## src/rtl/raid_rebuild_wr.sv

```systemverilog
// -----------------------------------------------------------------------------
// raid_rebuild_wr
// Write side of a RAID rebuild engine. It takes two surviving-disk codewords
// (A, B) and a block address from the read side. It rebuilds the lost codeword
// as A XOR B and writes it to the failed disk, which is the single 0 bit of
// disk_stat. The write is held until memory acknowledges it. A one-cycle
// write_done pulse then lets the read side advance. rebuild_done marks the
// block that completes after last_op was seen.
//
// Optional build macro: HAMMING_CHK_EN
//   When defined, each codeword is Hamming(12,8) corrected in a first CALC
//   cycle, and the XOR happens in a second one. Ports uncorr_err and
//   corr_cnt are added.
//
// Ports
//   clk             system clock (posedge)
//   reset           asynchronous reset, active low
//   mem_valid       one-cycle pulse: A/B/add valid
//   rd_valid_data_A surviving codeword A
//   rd_valid_data_B surviving codeword B
//   add             block address
//   disk_stat       disk health, exactly one 0 bit marks the failed disk
//   last_op         pulse: block in flight is the final one
//   mem_wr_ack      memory accepted the write
//   wr_en           one-hot write enable to the failed disk
//   wr_add          write address
//   wr_data         rebuilt codeword
//   write_done      one-cycle pulse: block finished
//   rebuild_done    one-cycle pulse: final block written
//   stat_err        one-cycle pulse: illegal disk_stat
//   ovf_err         one-cycle pulse: mem_valid while busy
//   uncorr_err      (HAMMING_CHK_EN) sticky: uncorrected codeword seen
//   corr_cnt        (HAMMING_CHK_EN) corrected-word count, saturating
// -----------------------------------------------------------------------------
module raid_rebuild_wr (
    input  logic        clk,
    input  logic        reset,
    input  logic        mem_valid,
    input  logic [11:0] rd_valid_data_A,
    input  logic [11:0] rd_valid_data_B,
    input  logic [7:0]  add,
    input  logic [2:0]  disk_stat,
    input  logic        last_op,
    input  logic        mem_wr_ack,
    output logic [2:0]  wr_en,
    output logic [7:0]  wr_add,
    output logic [11:0] wr_data,
    output logic        write_done,
    output logic        rebuild_done,
    output logic        stat_err,
    output logic        ovf_err
`ifdef HAMMING_CHK_EN
    ,
    output logic        uncorr_err,
    output logic [7:0]  corr_cnt
`endif
);

    typedef enum logic [1:0] {IDLE, CALC, WRITE, DONE} state_t;

    state_t      state_r;
    logic [11:0] a_r;
    logic [11:0] b_r;
    logic [7:0]  add_r;
    logic [2:0]  stat_r;
    logic        last_pending_r;

    // A legal status has exactly one failed disk.
    function automatic logic stat_legal(input logic [2:0] s);
        logic ok;
        case (s)
            3'b110, 3'b101, 3'b011: ok = 1'b1;
            default:                ok = 1'b0;
        endcase
        return ok;
    endfunction

    // The failed disk (the 0 bit) receives the write.
    function automatic logic [2:0] stat_to_en(input logic [2:0] s);
        logic [2:0] en;
        case (s)
            3'b110:  en = 3'b001;
            3'b101:  en = 3'b010;
            3'b011:  en = 3'b100;
            default: en = 3'b000;
        endcase
        return en;
    endfunction

`ifdef HAMMING_CHK_EN
    // Bit i holds codeword position i+1. Each syndrome bit is the parity of the
    // positions whose index has that bit set.
    function automatic logic [3:0] ham_syndrome(input logic [11:0] cw);
        logic [3:0] syn;
        syn[0] = ^(cw & 12'h555);
        syn[1] = ^(cw & 12'h666);
        syn[2] = ^(cw & 12'h878);
        syn[3] = ^(cw & 12'hF80);
        return syn;
    endfunction

    // Syndromes 1..12 name a single flipped position.
    function automatic logic ham_fixable(input logic [3:0] syn);
        return (syn >= 4'd1) && (syn <= 4'd12);
    endfunction

    function automatic logic [11:0] ham_correct(input logic [11:0] cw, input logic [3:0] syn);
        logic [11:0] fixed;
        if (ham_fixable(syn)) begin
            fixed = cw ^ (12'd1 << (syn - 4'd1));
        end else begin
            fixed = cw;
        end
        return fixed;
    endfunction

    logic       calc_phase_r;
    logic [3:0] syn_a_s;
    logic [3:0] syn_b_s;
    logic [1:0] fix_cnt_s;
    logic [8:0] cnt_sum_s;

    assign syn_a_s   = ham_syndrome(a_r);
    assign syn_b_s   = ham_syndrome(b_r);
    assign fix_cnt_s = {1'b0, ham_fixable(syn_a_s)} + {1'b0, ham_fixable(syn_b_s)};
    assign cnt_sum_s = {1'b0, corr_cnt} + {7'd0, fix_cnt_s};
`endif

    // Rebuild FSM with all outputs registered.
    always_ff @(posedge clk or negedge reset) begin
        if (!reset) begin
            state_r        <= IDLE;
            a_r            <= 12'd0;
            b_r            <= 12'd0;
            add_r          <= 8'd0;
            stat_r         <= 3'd0;
            last_pending_r <= 1'b0;
            wr_en          <= 3'b000;
            wr_add         <= 8'd0;
            wr_data        <= 12'd0;
            write_done     <= 1'b0;
            rebuild_done   <= 1'b0;
            stat_err       <= 1'b0;
            ovf_err        <= 1'b0;
`ifdef HAMMING_CHK_EN
            calc_phase_r   <= 1'b0;
            uncorr_err     <= 1'b0;
            corr_cnt       <= 8'd0;
`endif
        end else begin
            write_done   <= 1'b0;
            rebuild_done <= 1'b0;
            stat_err     <= 1'b0;
            ovf_err      <= 1'b0;

            // In DONE the old flag is consumed. A last_op arriving in that
            // same cycle re-arms the flag for the next block.
            if (state_r == DONE) begin
                last_pending_r <= last_op;
            end else if (last_op) begin
                last_pending_r <= 1'b1;
            end else begin
                last_pending_r <= last_pending_r;
            end

            if (mem_valid && (state_r != IDLE)) begin
                ovf_err <= 1'b1;
            end

            case (state_r)
                IDLE: begin
                    if (mem_valid) begin
                        if (stat_legal(disk_stat)) begin
                            a_r     <= rd_valid_data_A;
                            b_r     <= rd_valid_data_B;
                            add_r   <= add;
                            stat_r  <= disk_stat;
                            state_r <= CALC;
                        end else begin
                            stat_err <= 1'b1;
                        end
                    end
                end
                CALC: begin
`ifdef HAMMING_CHK_EN
                    if (!calc_phase_r) begin
                        a_r          <= ham_correct(a_r, syn_a_s);
                        b_r          <= ham_correct(b_r, syn_b_s);
                        calc_phase_r <= 1'b1;
                        if (!ham_fixable(syn_a_s) && (syn_a_s != 4'd0)) begin
                            uncorr_err <= 1'b1;
                        end
                        if (!ham_fixable(syn_b_s) && (syn_b_s != 4'd0)) begin
                            uncorr_err <= 1'b1;
                        end
                        corr_cnt <= cnt_sum_s[8] ? 8'd255 : cnt_sum_s[7:0];
                    end else begin
                        calc_phase_r <= 1'b0;
                        wr_data      <= a_r ^ b_r;
                        wr_add       <= add_r;
                        wr_en        <= stat_to_en(stat_r);
                        state_r      <= WRITE;
                    end
`else
                    wr_data <= a_r ^ b_r;
                    wr_add  <= add_r;
                    wr_en   <= stat_to_en(stat_r);
                    state_r <= WRITE;
`endif
                end
                WRITE: begin
                    if (mem_wr_ack) begin
                        wr_en   <= 3'b000;
                        state_r <= DONE;
                    end
                end
                DONE: begin
                    write_done   <= 1'b1;
                    rebuild_done <= last_pending_r;
                    state_r      <= IDLE;
                end
                default: begin
                    wr_en   <= 3'b000;
                    state_r <= IDLE;
                end
            endcase
        end
    end

endmodule

```

## config.mk

```make
export PLATFORM = ihp-sg13g2
export DESIGN_NAME = raid_rebuild_wr
export DESIGN_NICKNAME = d
export VERILOG_FILES = /design/src/rtl/raid_rebuild_wr.sv
export SDC_FILE = /design/constraint.sdc
export NUM_CORES = 1
export LEC_CHECK = 0
export ABC_AREA = 1
export BUFFER_PORTS_ARGS = -buffer_cell sg13g2_buf_2
export CORE_UTILIZATION = 50
export CTS_BUF_LIST = sg13g2_buf_4 sg13g2_buf_8
export DETAILED_ROUTE_END_ITERATION = 10
export GPL_TIMING_DRIVEN = 0
export PLACE_DENSITY = 0.9
export SKIP_CTS_REPAIR_TIMING = 1
export SLEW_MARGIN = 40
export SYNTH_ARGS = -nofsm -noshare
export SYNTH_HDL_FRONTEND = slang
export SYNTH_SLANG_ARGS = --single-unit
```

## constraint.sdc

```tcl
create_clock -name clk -period 1.05 [get_ports clk]
set_clock_uncertainty 0.15 [all_clocks]
set_input_delay 0 -clock clk [delete_from_list [all_inputs] [get_ports clk]]
set_output_delay 0 -clock clk [all_outputs]
set_load 0.02 [all_outputs]
```

==> summary.md, run 1 <==
| Metric | Value |
|---|---|
| Max cap viols | `0` |
| GPL Wtd Cong | `0.521` |
| Die width | `135 um` |
| Post-Syn Nets | `310` |
| Crit path max fanout | `8` |
| Count of yosys warnings during synthesis | `1` |
| Critical-path top delay cell | `dfrbpq_2` |
| Pwr/cell area | `approximately 1400 nW/um^2` |
| DP Worst Slack | `-0.562 ns` |
| DRC | `0` |
| Library cells used by synthesis | `17` |
| R2R setup slack | `-0.21 ns` |
| R2r startpoint | `state_r[1]` |
| Critical-path cell list | `nor3_2 > buf_4 > buf_16 > nand3_1 > buf_4 > buf_16 > buf_16 > buf_16 > nand2_1 > nand2_1` |
| First-pass GRT wire length | `around 15 mm` |
| Avg Cell Area, Syn | `18.7 sq um` |
| Number of vias per cell | `~5.6` |
| Core Footprint | `approximately 9800 sq um` |
| Critical R2R Capture | `b_r[1]` |
| Die area | `between 15000 and 20000 sq um` |
| CTS tree | `done` |
| Max-fanout violation count | `1` |
| Fmax | `794 MHz` |
| Hold Crit Start | `disk_stat[1]` |
| CP Buf/Inv Count | `6` |
| Root Driver | `buf_4` |
| Worst Reg-to-Reg Cells | `10` |
| DRT Pass-1 Iters | `4` |
| Synth top area cells | `dfrbpq_1, nand2_1, nand3_1, xnor2_1, nor2_1` |
| Final hold vios | `0` |
| Fin crit share | `120%` |
| Total number of vias | `approximately 2500` |
| Slew @ Worst Pin | `approximately 0.24 ns` |
| Cell count after synthesis | `between 200 and 300` |
| Clk slew on worst S/H paths | `~0.03 ns` |
| Synth top area share | `63.1%` |
| Part of the Yosys area used for sequential elements | `63.1%` |
| Vias in the first global route | `2262` |
| GRT Total Usage | `between 7 and 8%` |
| CP Depth | `10` |
| DRT antenna net count | `0` |
| # IOs | `67` |
| H-tree levels | `4` |
| Seq cells post-synth | `65` |
| Lkg Pwr | `between 200 and 250 nW` |
| WL final | `about 11 mm` |
| Peak supply drop | `~26000 uV` |
| Die height | `between 100 and 150 um` |
| Cell taking the most area after synthesis | `dfrbpq_1` |
| Worst Hold Class | `input pin to flop` |
| Hold slack | `0.00195 ns` |
| Routed wire per std cell | `roughly 26 um` |
| Endpoints failing setup | `37` |
| Initial antenna violation count | `0` |
| Status | `complete, but fails checks` |
| Slew Limit Headroom | `90.5%` |
| Syn-to-layout area delta | `47.5%` |
| Failing checks | `max-fanout violations, negative setup slack` |
| CP Class | `flop to flop` |
| Cell family contributing the most delay on the critical path | `buffers and inverters` |
| RSZ-0062 raised after global routing | `yes` |
| Longest Clk Path Bufs | `2` |
| # clock sinks | `between 60 and 70` |
| Post-Layout Cell Count | `442` |
| Crit. End Element | `flop` |
| Iteration-0 DRC count of the detailed router | `181` |
| Slowest stage delay, CP | `around 0.20 ns` |
| DP Wirelength | `7.36 mm` |
| Critical path origin | `state_r[1]` |
| Final setup margin | `-0.209 ns` |
| Layout cell share with drive strength beyond 1 | `between 30% and 40%` |
| # rows | `26` |
| Mapped Area | `5050 sq um` |
| Crit path capture | `b_r[1]` |
| Post-route minimum period | `~1.3 ns` |
| I/O Buffers | `66` |
| GRT overflow | `0` |
| Max-slew violations | `0` |
| CP Launch Type | `flop` |
| CP arrival | `about 1.3 ns` |
| Antenna fix cells | `0` |
| Setup TNS | `-5.56 ns` |
| Tap cells | `0` |
| Worst-Skew Late Latency | `approximately 0.33 ns` |
| CTS buffer count | `17` |
| Fin util | `~76%` |
| NumNets Final | `around 470` |
| Crit path top cell by count | `buf_16` |
| Worst EP required | `approximately 1.1 ns` |
| Starting Density | `51.4%` |
| Placed insts | `between 300 and 400` |
| Largest net degree at the start of global routing | `17` |
==> cell usage after synthesis (all sizes together) <==
master   n
a21o     1
a21oi   16
buf     15
dfrbpq  65
inv      9
mux2     8
nand2   78
nand3   39
nand4    1
nor2    22
nor2b    3
nor3     1
xnor2   12
==> registers in the layout (all words and copies together) (netlist names), 2 cells and up <==
register  count
a_r          12
add_r         8
b_r          12
stat_r        3
state_r       2
wr_add        8
wr_data      12
wr_en         3
==> worst register-to-register path, stage by stage (launching register included) <==
cell      delay (ns)
dfrbpq_2        0.20
nor3_2          0.10
buf_4           0.13
buf_16          0.07
nand3_1         0.08
buf_4           0.10
buf_16          0.08
buf_16          0.07
buf_16          0.07
nand2_1         0.03
nand2_1         0.06
==> worst min-delay path by stage <==
| stage | cells after the start | end | slack (ns) |
|---|---|---|---|
| finish | 8 | a_r[6] | 0.002 |
| global route | 8 | a_r[6] | 0.01 |
| CTS | 2 | last_pending_r | -0.33 |
| detailed placement | 2 | last_pending_r | 0.02 |
| global placement | 2 | last_pending_r | 0.01 |
| floorplan | 0 | a_r[0] | -0.05 |
==> cells by family after synthesis <==
group / after synthesis / synth area share [%]
AND/OR/NAND/NOR: 144 / 22.5
flip-flops: 65 / 63.1
buffers and inverters: 24 / 4.89
AO/OA/AOI/OAI: 17 / 3.13
XOR/XNOR: 12 / 3.45
multiplexers: 8 / 2.88
==> layout make-up <==
class	count	area, sq um
flip-flops and latches	65	3190
clock buffers	17	392
repair buffers	140	1760
inverters	9	49.0
clock inverters	15	81.6
multi-input cells	181	1720
fillers	388	2370
plain buffers	15	261
==> report_power, final <==
group | internal, mW | switching, mW
Sequential | 4.98 | 0.493
Clock | 1.19 | 0.748
Combinational | 1.38 | 1.33
==> stage by stage <==
stage / total power [mW] / area, sq um
floorplan: 6.72 / 5050
global placement: 7.40 / 5640
detailed placement: 7.61 / 5830
CTS: 9.55 / 6300
global route: 10.6 / 7440
finish: 10.1 / 7440
==> per-layer routing <==
| metal | track usage (%) | wire, um | up-vias |
|---|---|---|---|
| Metal5 | 0 | 5 | - |
| Metal4 | 0 | 392 | 2 |
| Metal3 | 11.4 | 4430 | 64 |
| Metal2 | 19.7 | 6500 | 1150 |
| Metal1 | - | - | 1265 |
==> cell usage in the layout (no fill, tap or decap), drive strengths merged <==
master	instances
nand4	1
nor2	22
dlygate4sd3	40
nor2b	3
a21o	1
dfrbpq	65
inv	24
mux2	8
buf	132
nand3	39
a21oi	16
nor3	1
nand2	78
xnor2	12
Power figures use the tool's default switching activity.
==> inputs of run 2 (changes only) <==
CORE_MARGIN = 17   (was unset)
==> run 2 against run 1 <==
The run ends with negative hold slack, max-fanout violations, negative setup slack unresolved; sequential share of layout area shrank 0.98 points; core utilization grew 1.8 points; final cell count grew 0.45%; die area shrank 1.5%; non-clock buffer count grew 2; highest routed layer is now Metal4; register-to-register slack is essentially flat; sequential power is essentially flat; fmax shrank 0.25%; clock power is essentially flat; power grew 2.3%; flip-flop and latch count is the same.
==> summary.md, run 2 (synthesis gave the netlist of run 1 again) <==
| Metric | Value |
|---|---|
| Combinational Power Share | `between 20% and 30%` |
| Iteration-0 DRC count of the detailed router | `~170` |
| Failing checks | `negative hold slack, max-fanout violations, negative setup slack` |
| Slew Limit Headroom | `between 90 and 100%` |
| Commonest non-fill, non-tap cell in the layout | `buf_2` |
| Total number of vias | `2452` |
| Slew @ Worst Pin | `approximately 0.23 ns` |
| Die height | `~130 um` |
| Int Pwr | `roughly 7.7 mW` |
| # rows | `26` |
| I/O Buffers | `between 60 and 70` |
| DP Wirelength | `approximately 7.4 mm` |
| Crit path max fanout | `8` |
| Placed insts | `roughly 360` |
| Lkg Pwr | `roughly 220 nW` |
| Initial antenna violation count | `0` |
| Critical-path top delay cell | `dfrbpq_2` |
| Slowest stage delay, CP | `around 0.20 ns` |
| Worst EP required | `between 1 and 1.5 ns` |
| Routed wire per std cell | `about 27 um` |
| Setup TNS | `-6.00 ns` |
| Worst Reg-to-Reg Cells | `10` |
| Tap cells | `0` |
| DRC | `0` |
| Final setup margin | `-0.213 ns` |
| CP arrival | `~1.3 ns` |
| Syn-to-layout area delta | `51.0%` |
| Layout cell share with drive strength beyond 1 | `between 30 and 40%` |
| Hold slack | `-0.266 ns` |
| Critical-path cell list | `nor3_2 > buf_8 > buf_16 > nand3_1 > buf_4 > buf_16 > buf_16 > buf_16 > nand2_2 > nand2_2` |
| Critical path origin | `state_r[1]` |
| Max cap viols | `0` |
| Critical R2R Capture | `b_r[1]` |
| Hold Crit Depth | `3` |
| Post-route minimum period | `~1.3 ns` |
| Core Footprint | `around 10000 sq um` |
| NetSw | `2.67 mW` |
| GRT Total Usage | `under 10%` |
| GPL Wtd Cong | `about 0.52` |
| Sw Share | `around a quarter` |
| RSZ-0062 raised after global routing | `yes` |
| Die area | `18100 sq um` |
| Vias in the first global route | `approximately 2300` |
| Crit path top cell by count | `buf_16` |
| Status | `complete, but fails checks` |
| H-tree levels | `4` |
| Worst Hold Class | `input pin to flop` |
| R2R setup slack | `-0.21 ns` |
| DRT antenna net count | `0` |
| # IOs | `67` |
| Final hold vios | `1` |
| DRT Pass-1 Iters | `4` |
| CP Launch Type | `flop` |
| Max-slew violations | `0` |
| Fin crit share | `120%` |
| Post-Layout Cell Count | `about 440` |
| Pwr Total | `approximately 10 mW` |
| Peak supply drop | `about 18000 uV` |
| Root Driver | `buf_4` |
| GRT overflow | `0` |
| Longest Clk Path Bufs | `2` |
| Endpoints failing setup | `40` |
| Fmax | `792 MHz` |
| Largest regs | `a_r (12), b_r (12), wr_data (12)` |
| Clk slew on worst S/H paths | `roughly 0.030 ns` |
| Crit. End Element | `flop` |
| Largest net degree at the start of global routing | `17` |
| CP Class | `flop to flop` |
| WL final | `roughly 12 mm` |
| CTS buffer count | `17` |
| # clock sinks | `65` |
| Crit path capture | `b_r[1]` |
| Clk network pwr share | `roughly a fifth` |
| DP Worst Slack | `-0.599 ns` |
| Worst-Skew Late Latency | `around 0.33 ns` |
| Number of vias per cell | `about 5.5` |
| NumNets Final | `471` |
| Die width | `134 um` |
| R2r startpoint | `state_r[1]` |
| CTS tree | `done` |
| Metal2 WL | `~6.7 mm` |
| Reg power frac | `about 53%` |
| First-pass GRT wire length | `approximately 15 mm` |
| Pwr/cell area | `approximately 1400 nW/um^2` |
| DR WL Metal3 | `about 4.5 mm` |
| Antenna fix cells | `0` |
| Starting Density | `between 50% and 60%` |
| Max-fanout violation count | `1` |
| Most frequent cells in the layout | `buf_2, dfrbpq_1, nand2_2` |
| Metal4 WL | `between 500 and 600 um` |
==> run 2: changes by cell type in the layout (fill, tap and decap cells not counted) <==
| cell | previous run | this run |
|---|---|---|
| buf_2 | 71 | 70 |
| nand2_1 | 50 | 35 |
| buf_4 | 6 | 5 |
| buf_1 | 26 | 25 |
| buf_16 | 7 | 8 |
| nand2_2 | 28 | 43 |
| dlygate4sd3_1 | 40 | 39 |
| buf_8 | 22 | 27 |
| nor2_1 | 21 | 20 |
| nor2_2 | 1 | 2 |
==> run 2: cell type report <==
type | instances | area [sq um]
sequential | 65 | 3190
fill | 365 | 2190
timing repair buffer | 142 | 1800
multi-input combinational | 181 | 1770
clock buffer | 17 | 392
buffer | 15 | 332
clock inverter | 15 | 81.6
inverter | 9 | 49.0
==> run 2: metrics by stage <==
step	util [%]	area, sq um	hold slack (ns)
4_1_cts	64.3	6310	-0.330
6_report	77.6	7620	-0.266
3_3_place_gp	57.5	5640	0.0130
3_5_place_dp	59.4	5830	0.0200
2_1_floorplan	-	5050	-0.0530
5_1_grt	77.6	7620	-0.293
==> run 2: how the worst min path moves through the flow <==
stage / from / endpoint / slack (ns)
6_report: disk_stat[1] / stat_r[1] / -0.27
5_1_grt: disk_stat[1] / stat_r[1] / -0.29
4_1_cts: last_op / last_pending_r / -0.33
3_5_place_dp: last_op / last_pending_r / 0.02
3_3_place_gp: last_op / last_pending_r / 0.01
2_1_floorplan: reset / a_r[0] / -0.05
==> run 2: power by group through the flow <==
stage / Combinational [mW] / Clock (mW) / Sequential [mW]
detailed placement: 2.16 / 0 / 5.44
global placement: 2.01 / 0 / 5.38
global route: 3.18 / 2.08 / 5.58
floorplan: 1.12 / 0 / 5.60
finish: 2.92 / 1.94 / 5.50
CTS: 2.19 / 1.95 / 5.41
==> run 2: worst max-delay path, delay by kind of cell, from the launching register on <==
kind          cells  cell delay (ns)
buf+inv           6             0.50
flops             1             0.20
simple gates      4             0.28
==> run 2: metal layers <==
layer | global-route usage [%] | part of all wire, % | up-vias
Metal5 | 0 | 0 | -
Metal4 | 0.157 | 5.0 | 0
Metal3 | 11.8 | 38 | 67
Metal2 | 20.4 | 57 | 1115
Metal1 | - | - | 1270
==> inputs of run 3 (changes only) <==
BUFFER_PORTS_ARGS = unset   (was -buffer_cell sg13g2_buf_2)
CORE_UTILIZATION = 55   (was 50)
DONT_BUFFER_PORTS = 1   (was unset)
PLACE_DENSITY = 0.88   (was 0.9)
==> run 3 against run 2 <==
The flow still finishes with violations (negative hold slack, max-fanout violations, negative setup slack); worst hold slack lost 0.12 ns; clock power about the same; critical path depth unchanged; global-route usage shrank 0.36 points; flip-flop and latch count unchanged; non-clock buffer count fell by 55; final cell count decreased by 12%; sequential share of layout area is 2.5 points higher; first-iteration DRC count decreased by 15%; power down 4.3%; worst setup slack better by 0.029 ns; die area shrank 6.8%.
==> summary.md, run 3 (synthesis gave the netlist of run 1 again) <==
| Metric | Value |
|---|---|
| Root Driver | `buf_4` |
| Starting Density | `58.5%` |
| Slew @ Worst Pin | `about 0.24 ns` |
| Worst-Skew Late Latency | `roughly 0.34 ns` |
| Post-Layout Cell Count | `389` |
| Total number of vias | `around 2300` |
| Post-route minimum period | `1.23 ns` |
| GRT overflow | `0` |
| CP Buf/Inv Count | `6` |
| Sw Share | `roughly 25%` |
| WL final | `around 11 mm` |
| Largest regs | `a_r (12), b_r (12), wr_data (12)` |
| Syn-to-layout area delta | `42.3%` |
| # IOs | `67` |
| Most frequent cells in the layout | `dfrbpq_1, dlygate4sd3_1, nand2_2` |
| First-pass GRT wire length | `between 10 and 15 mm` |
| R2r startpoint | `state_r[1]` |
| Die height | `around 130 um` |
| Largest net degree at the start of global routing | `66` |
| Longest Clk Path Bufs | `2` |
| Combinational Power Share | `a little over a fifth` |
| Layout cell share with drive strength beyond 1 | `between 20 and 25%` |
| DP Wirelength | `6.52 mm` |
| NetSw | `roughly 2.5 mW` |
| Commonest non-fill, non-tap cell in the layout | `dfrbpq_1` |
| Iteration-0 DRC count of the detailed router | `roughly 140` |
| Tap cells | `0` |
| Final hold vios | `66` |
| Placed insts | `between 200 and 300` |
| I/O Buffers | `0` |
| Critical-path cell list | `nor3_2 > buf_8 > buf_16 > nand3_1 > buf_4 > buf_16 > buf_16 > buf_16 > nand2_2 > nand2_1` |
| Slew Limit Headroom | `90.3%` |
| Initial antenna violation count | `0` |
| CTS tree | `done` |
| Crit. End Element | `flop` |
| Fmax | `a little over 800 MHz` |
| Antenna fix cells | `0` |
| Routed wire per std cell | `about 28 um` |
| H-tree levels | `4` |
| GPL Wtd Cong | `0.524` |
| Lkg Pwr | `~170 nW` |
| Max-slew violations | `0` |
| GRT Total Usage | `between 7 and 8%` |
| Max-fanout violation count | `1` |
| Max cap viols | `0` |
| Peak supply drop | `around 14000 uV` |
| Placed inst area | `5150 sq um` |
| CP Launch Type | `flop` |
| DRT antenna net count | `0` |
| Worst EP required | `around 1.1 ns` |
| DRC | `0` |
| Fin crit share | `117%` |
| Crit path max fanout | `8` |
| Vias in the first global route | `around 2000` |
| Fin util | `between 80% and 90%` |
| Critical-path top delay cell | `dfrbpq_2` |
| Status | `complete, but fails checks` |
| CP arrival | `1.30 ns` |
| Endpoints failing setup | `38` |
| Core Footprint | `8620 sq um` |
| NumNets Final | `416` |
| Clk slew on worst S/H paths | `around 0.030 ns` |
| CP Class | `flop to flop` |
| Pwr/cell area | `~1400 nW/um^2` |
| CTS buffer count | `17` |
| Die width | `about 130 um` |
| # rows | `24` |
| Crit path top cell by count | `buf_16` |
| RSZ-0062 raised after global routing | `yes` |
| Slowest stage delay, CP | `around 0.2 ns` |
| Hold slack | `-0.387 ns` |
| Critical path origin | `state_r[1]` |
| Finished Cell Area | `a little over 7000 sq um` |
| Die area | `between 15000 and 20000 sq um` |
| Number of vias per cell | `5.85` |
| Failing checks | `negative hold slack, max-fanout violations, negative setup slack` |
| Worst Hold Class | `input pin to async pin` |
| Final setup margin | `-0.183 ns` |
| DRT Pass-1 Iters | `4` |
| # clock sinks | `65` |
| Fillers | `between 200 and 300` |
| Clk network pwr share | `19.4%` |
| Int Pwr | `around 7.4 mW` |
| Reg power frac | `58.6%` |
| Cell family contributing the most delay on the critical path | `buffers and inverters` |
| DP Worst Slack | `-0.590 ns` |
-- run 3: cell count changes in the layout (fill, tap and decap cells not counted) --
cell / previous run / this run
buf_8: 27 / 22
buf_4: 5 / 6
nor2_1: 20 / 21
buf_1: 25 / 20
nand2_2: 43 / 41
nand2_1: 35 / 37
dlygate4sd3_1: 39 / 57
nor2_2: 2 / 1
buf_2: 70 / 6
-- run 3: worst paths after layout --
path                                endpoint  slack (ns)  cells after the start
worst max-delay path                  a_r[9]       -0.18                     10
worst min-delay path                  b_r[7]       -0.39                      0
worst max register to register        a_r[9]       -0.18                     10
worst min register to register  rebuild_done        0.12                      1
max in group asynchronous             b_r[3]        1.10                      0
min in group clk                      a_r[2]       -0.01                      3
-- run 3: area by class of cell --
class / instances / area [sq um] / share of cell area (%)
flip-flops and latches: 65 / 3190 / 44.4
multi-input cells: 181 / 1760 / 24.6
repair buffers: 87 / 1400 / 19.6
clock buffers: 17 / 392 / 5.46
plain buffers: 15 / 303 / 4.22
clock inverters: 15 / 81.6 / 1.14
inverters: 9 / 49.0 / 0.682
-- run 3: power groups by stage --
stage	sequential [mW]	combinational (mW)	clock [mW]
final	5.81	2.18	1.92
after global routing	5.92	2.39	2.06
after CTS	5.77	1.45	1.92
after detailed placement	5.79	1.44	0
after global placement	5.74	1.30	0
after floorplan	5.60	1.12	0
-- run 3: through the flow --
step / TNS, ns / power, mW
finish: -5.49 / 9.91
global route: -7.73 / 10.4
CTS: -19.47 / 9.13
detailed placement: -18.96 / 7.23
global placement: -1.51 / 7.05
floorplan: 0 / 6.72
-- run 3: worst register-to-register path, stage delays in order (launching register included) --
cell and delay [ns]:
dfrbpq_2 0.20, nor3_2 0.11, buf_8 0.11, buf_16 0.06, nand3_1 0.07, buf_4 0.10
buf_16 0.08, buf_16 0.07, buf_16 0.08, nand2_2 0.03, nand2_1 0.05
-- run 3: metal layers --
metal   track usage [%]  wire length (um)  vias up
Metal5                0                 3        -
Metal4            0.165               372        2
Metal3             12.3              4510       67
Metal2             18.3              6110     1050
Metal1                -                 -     1158
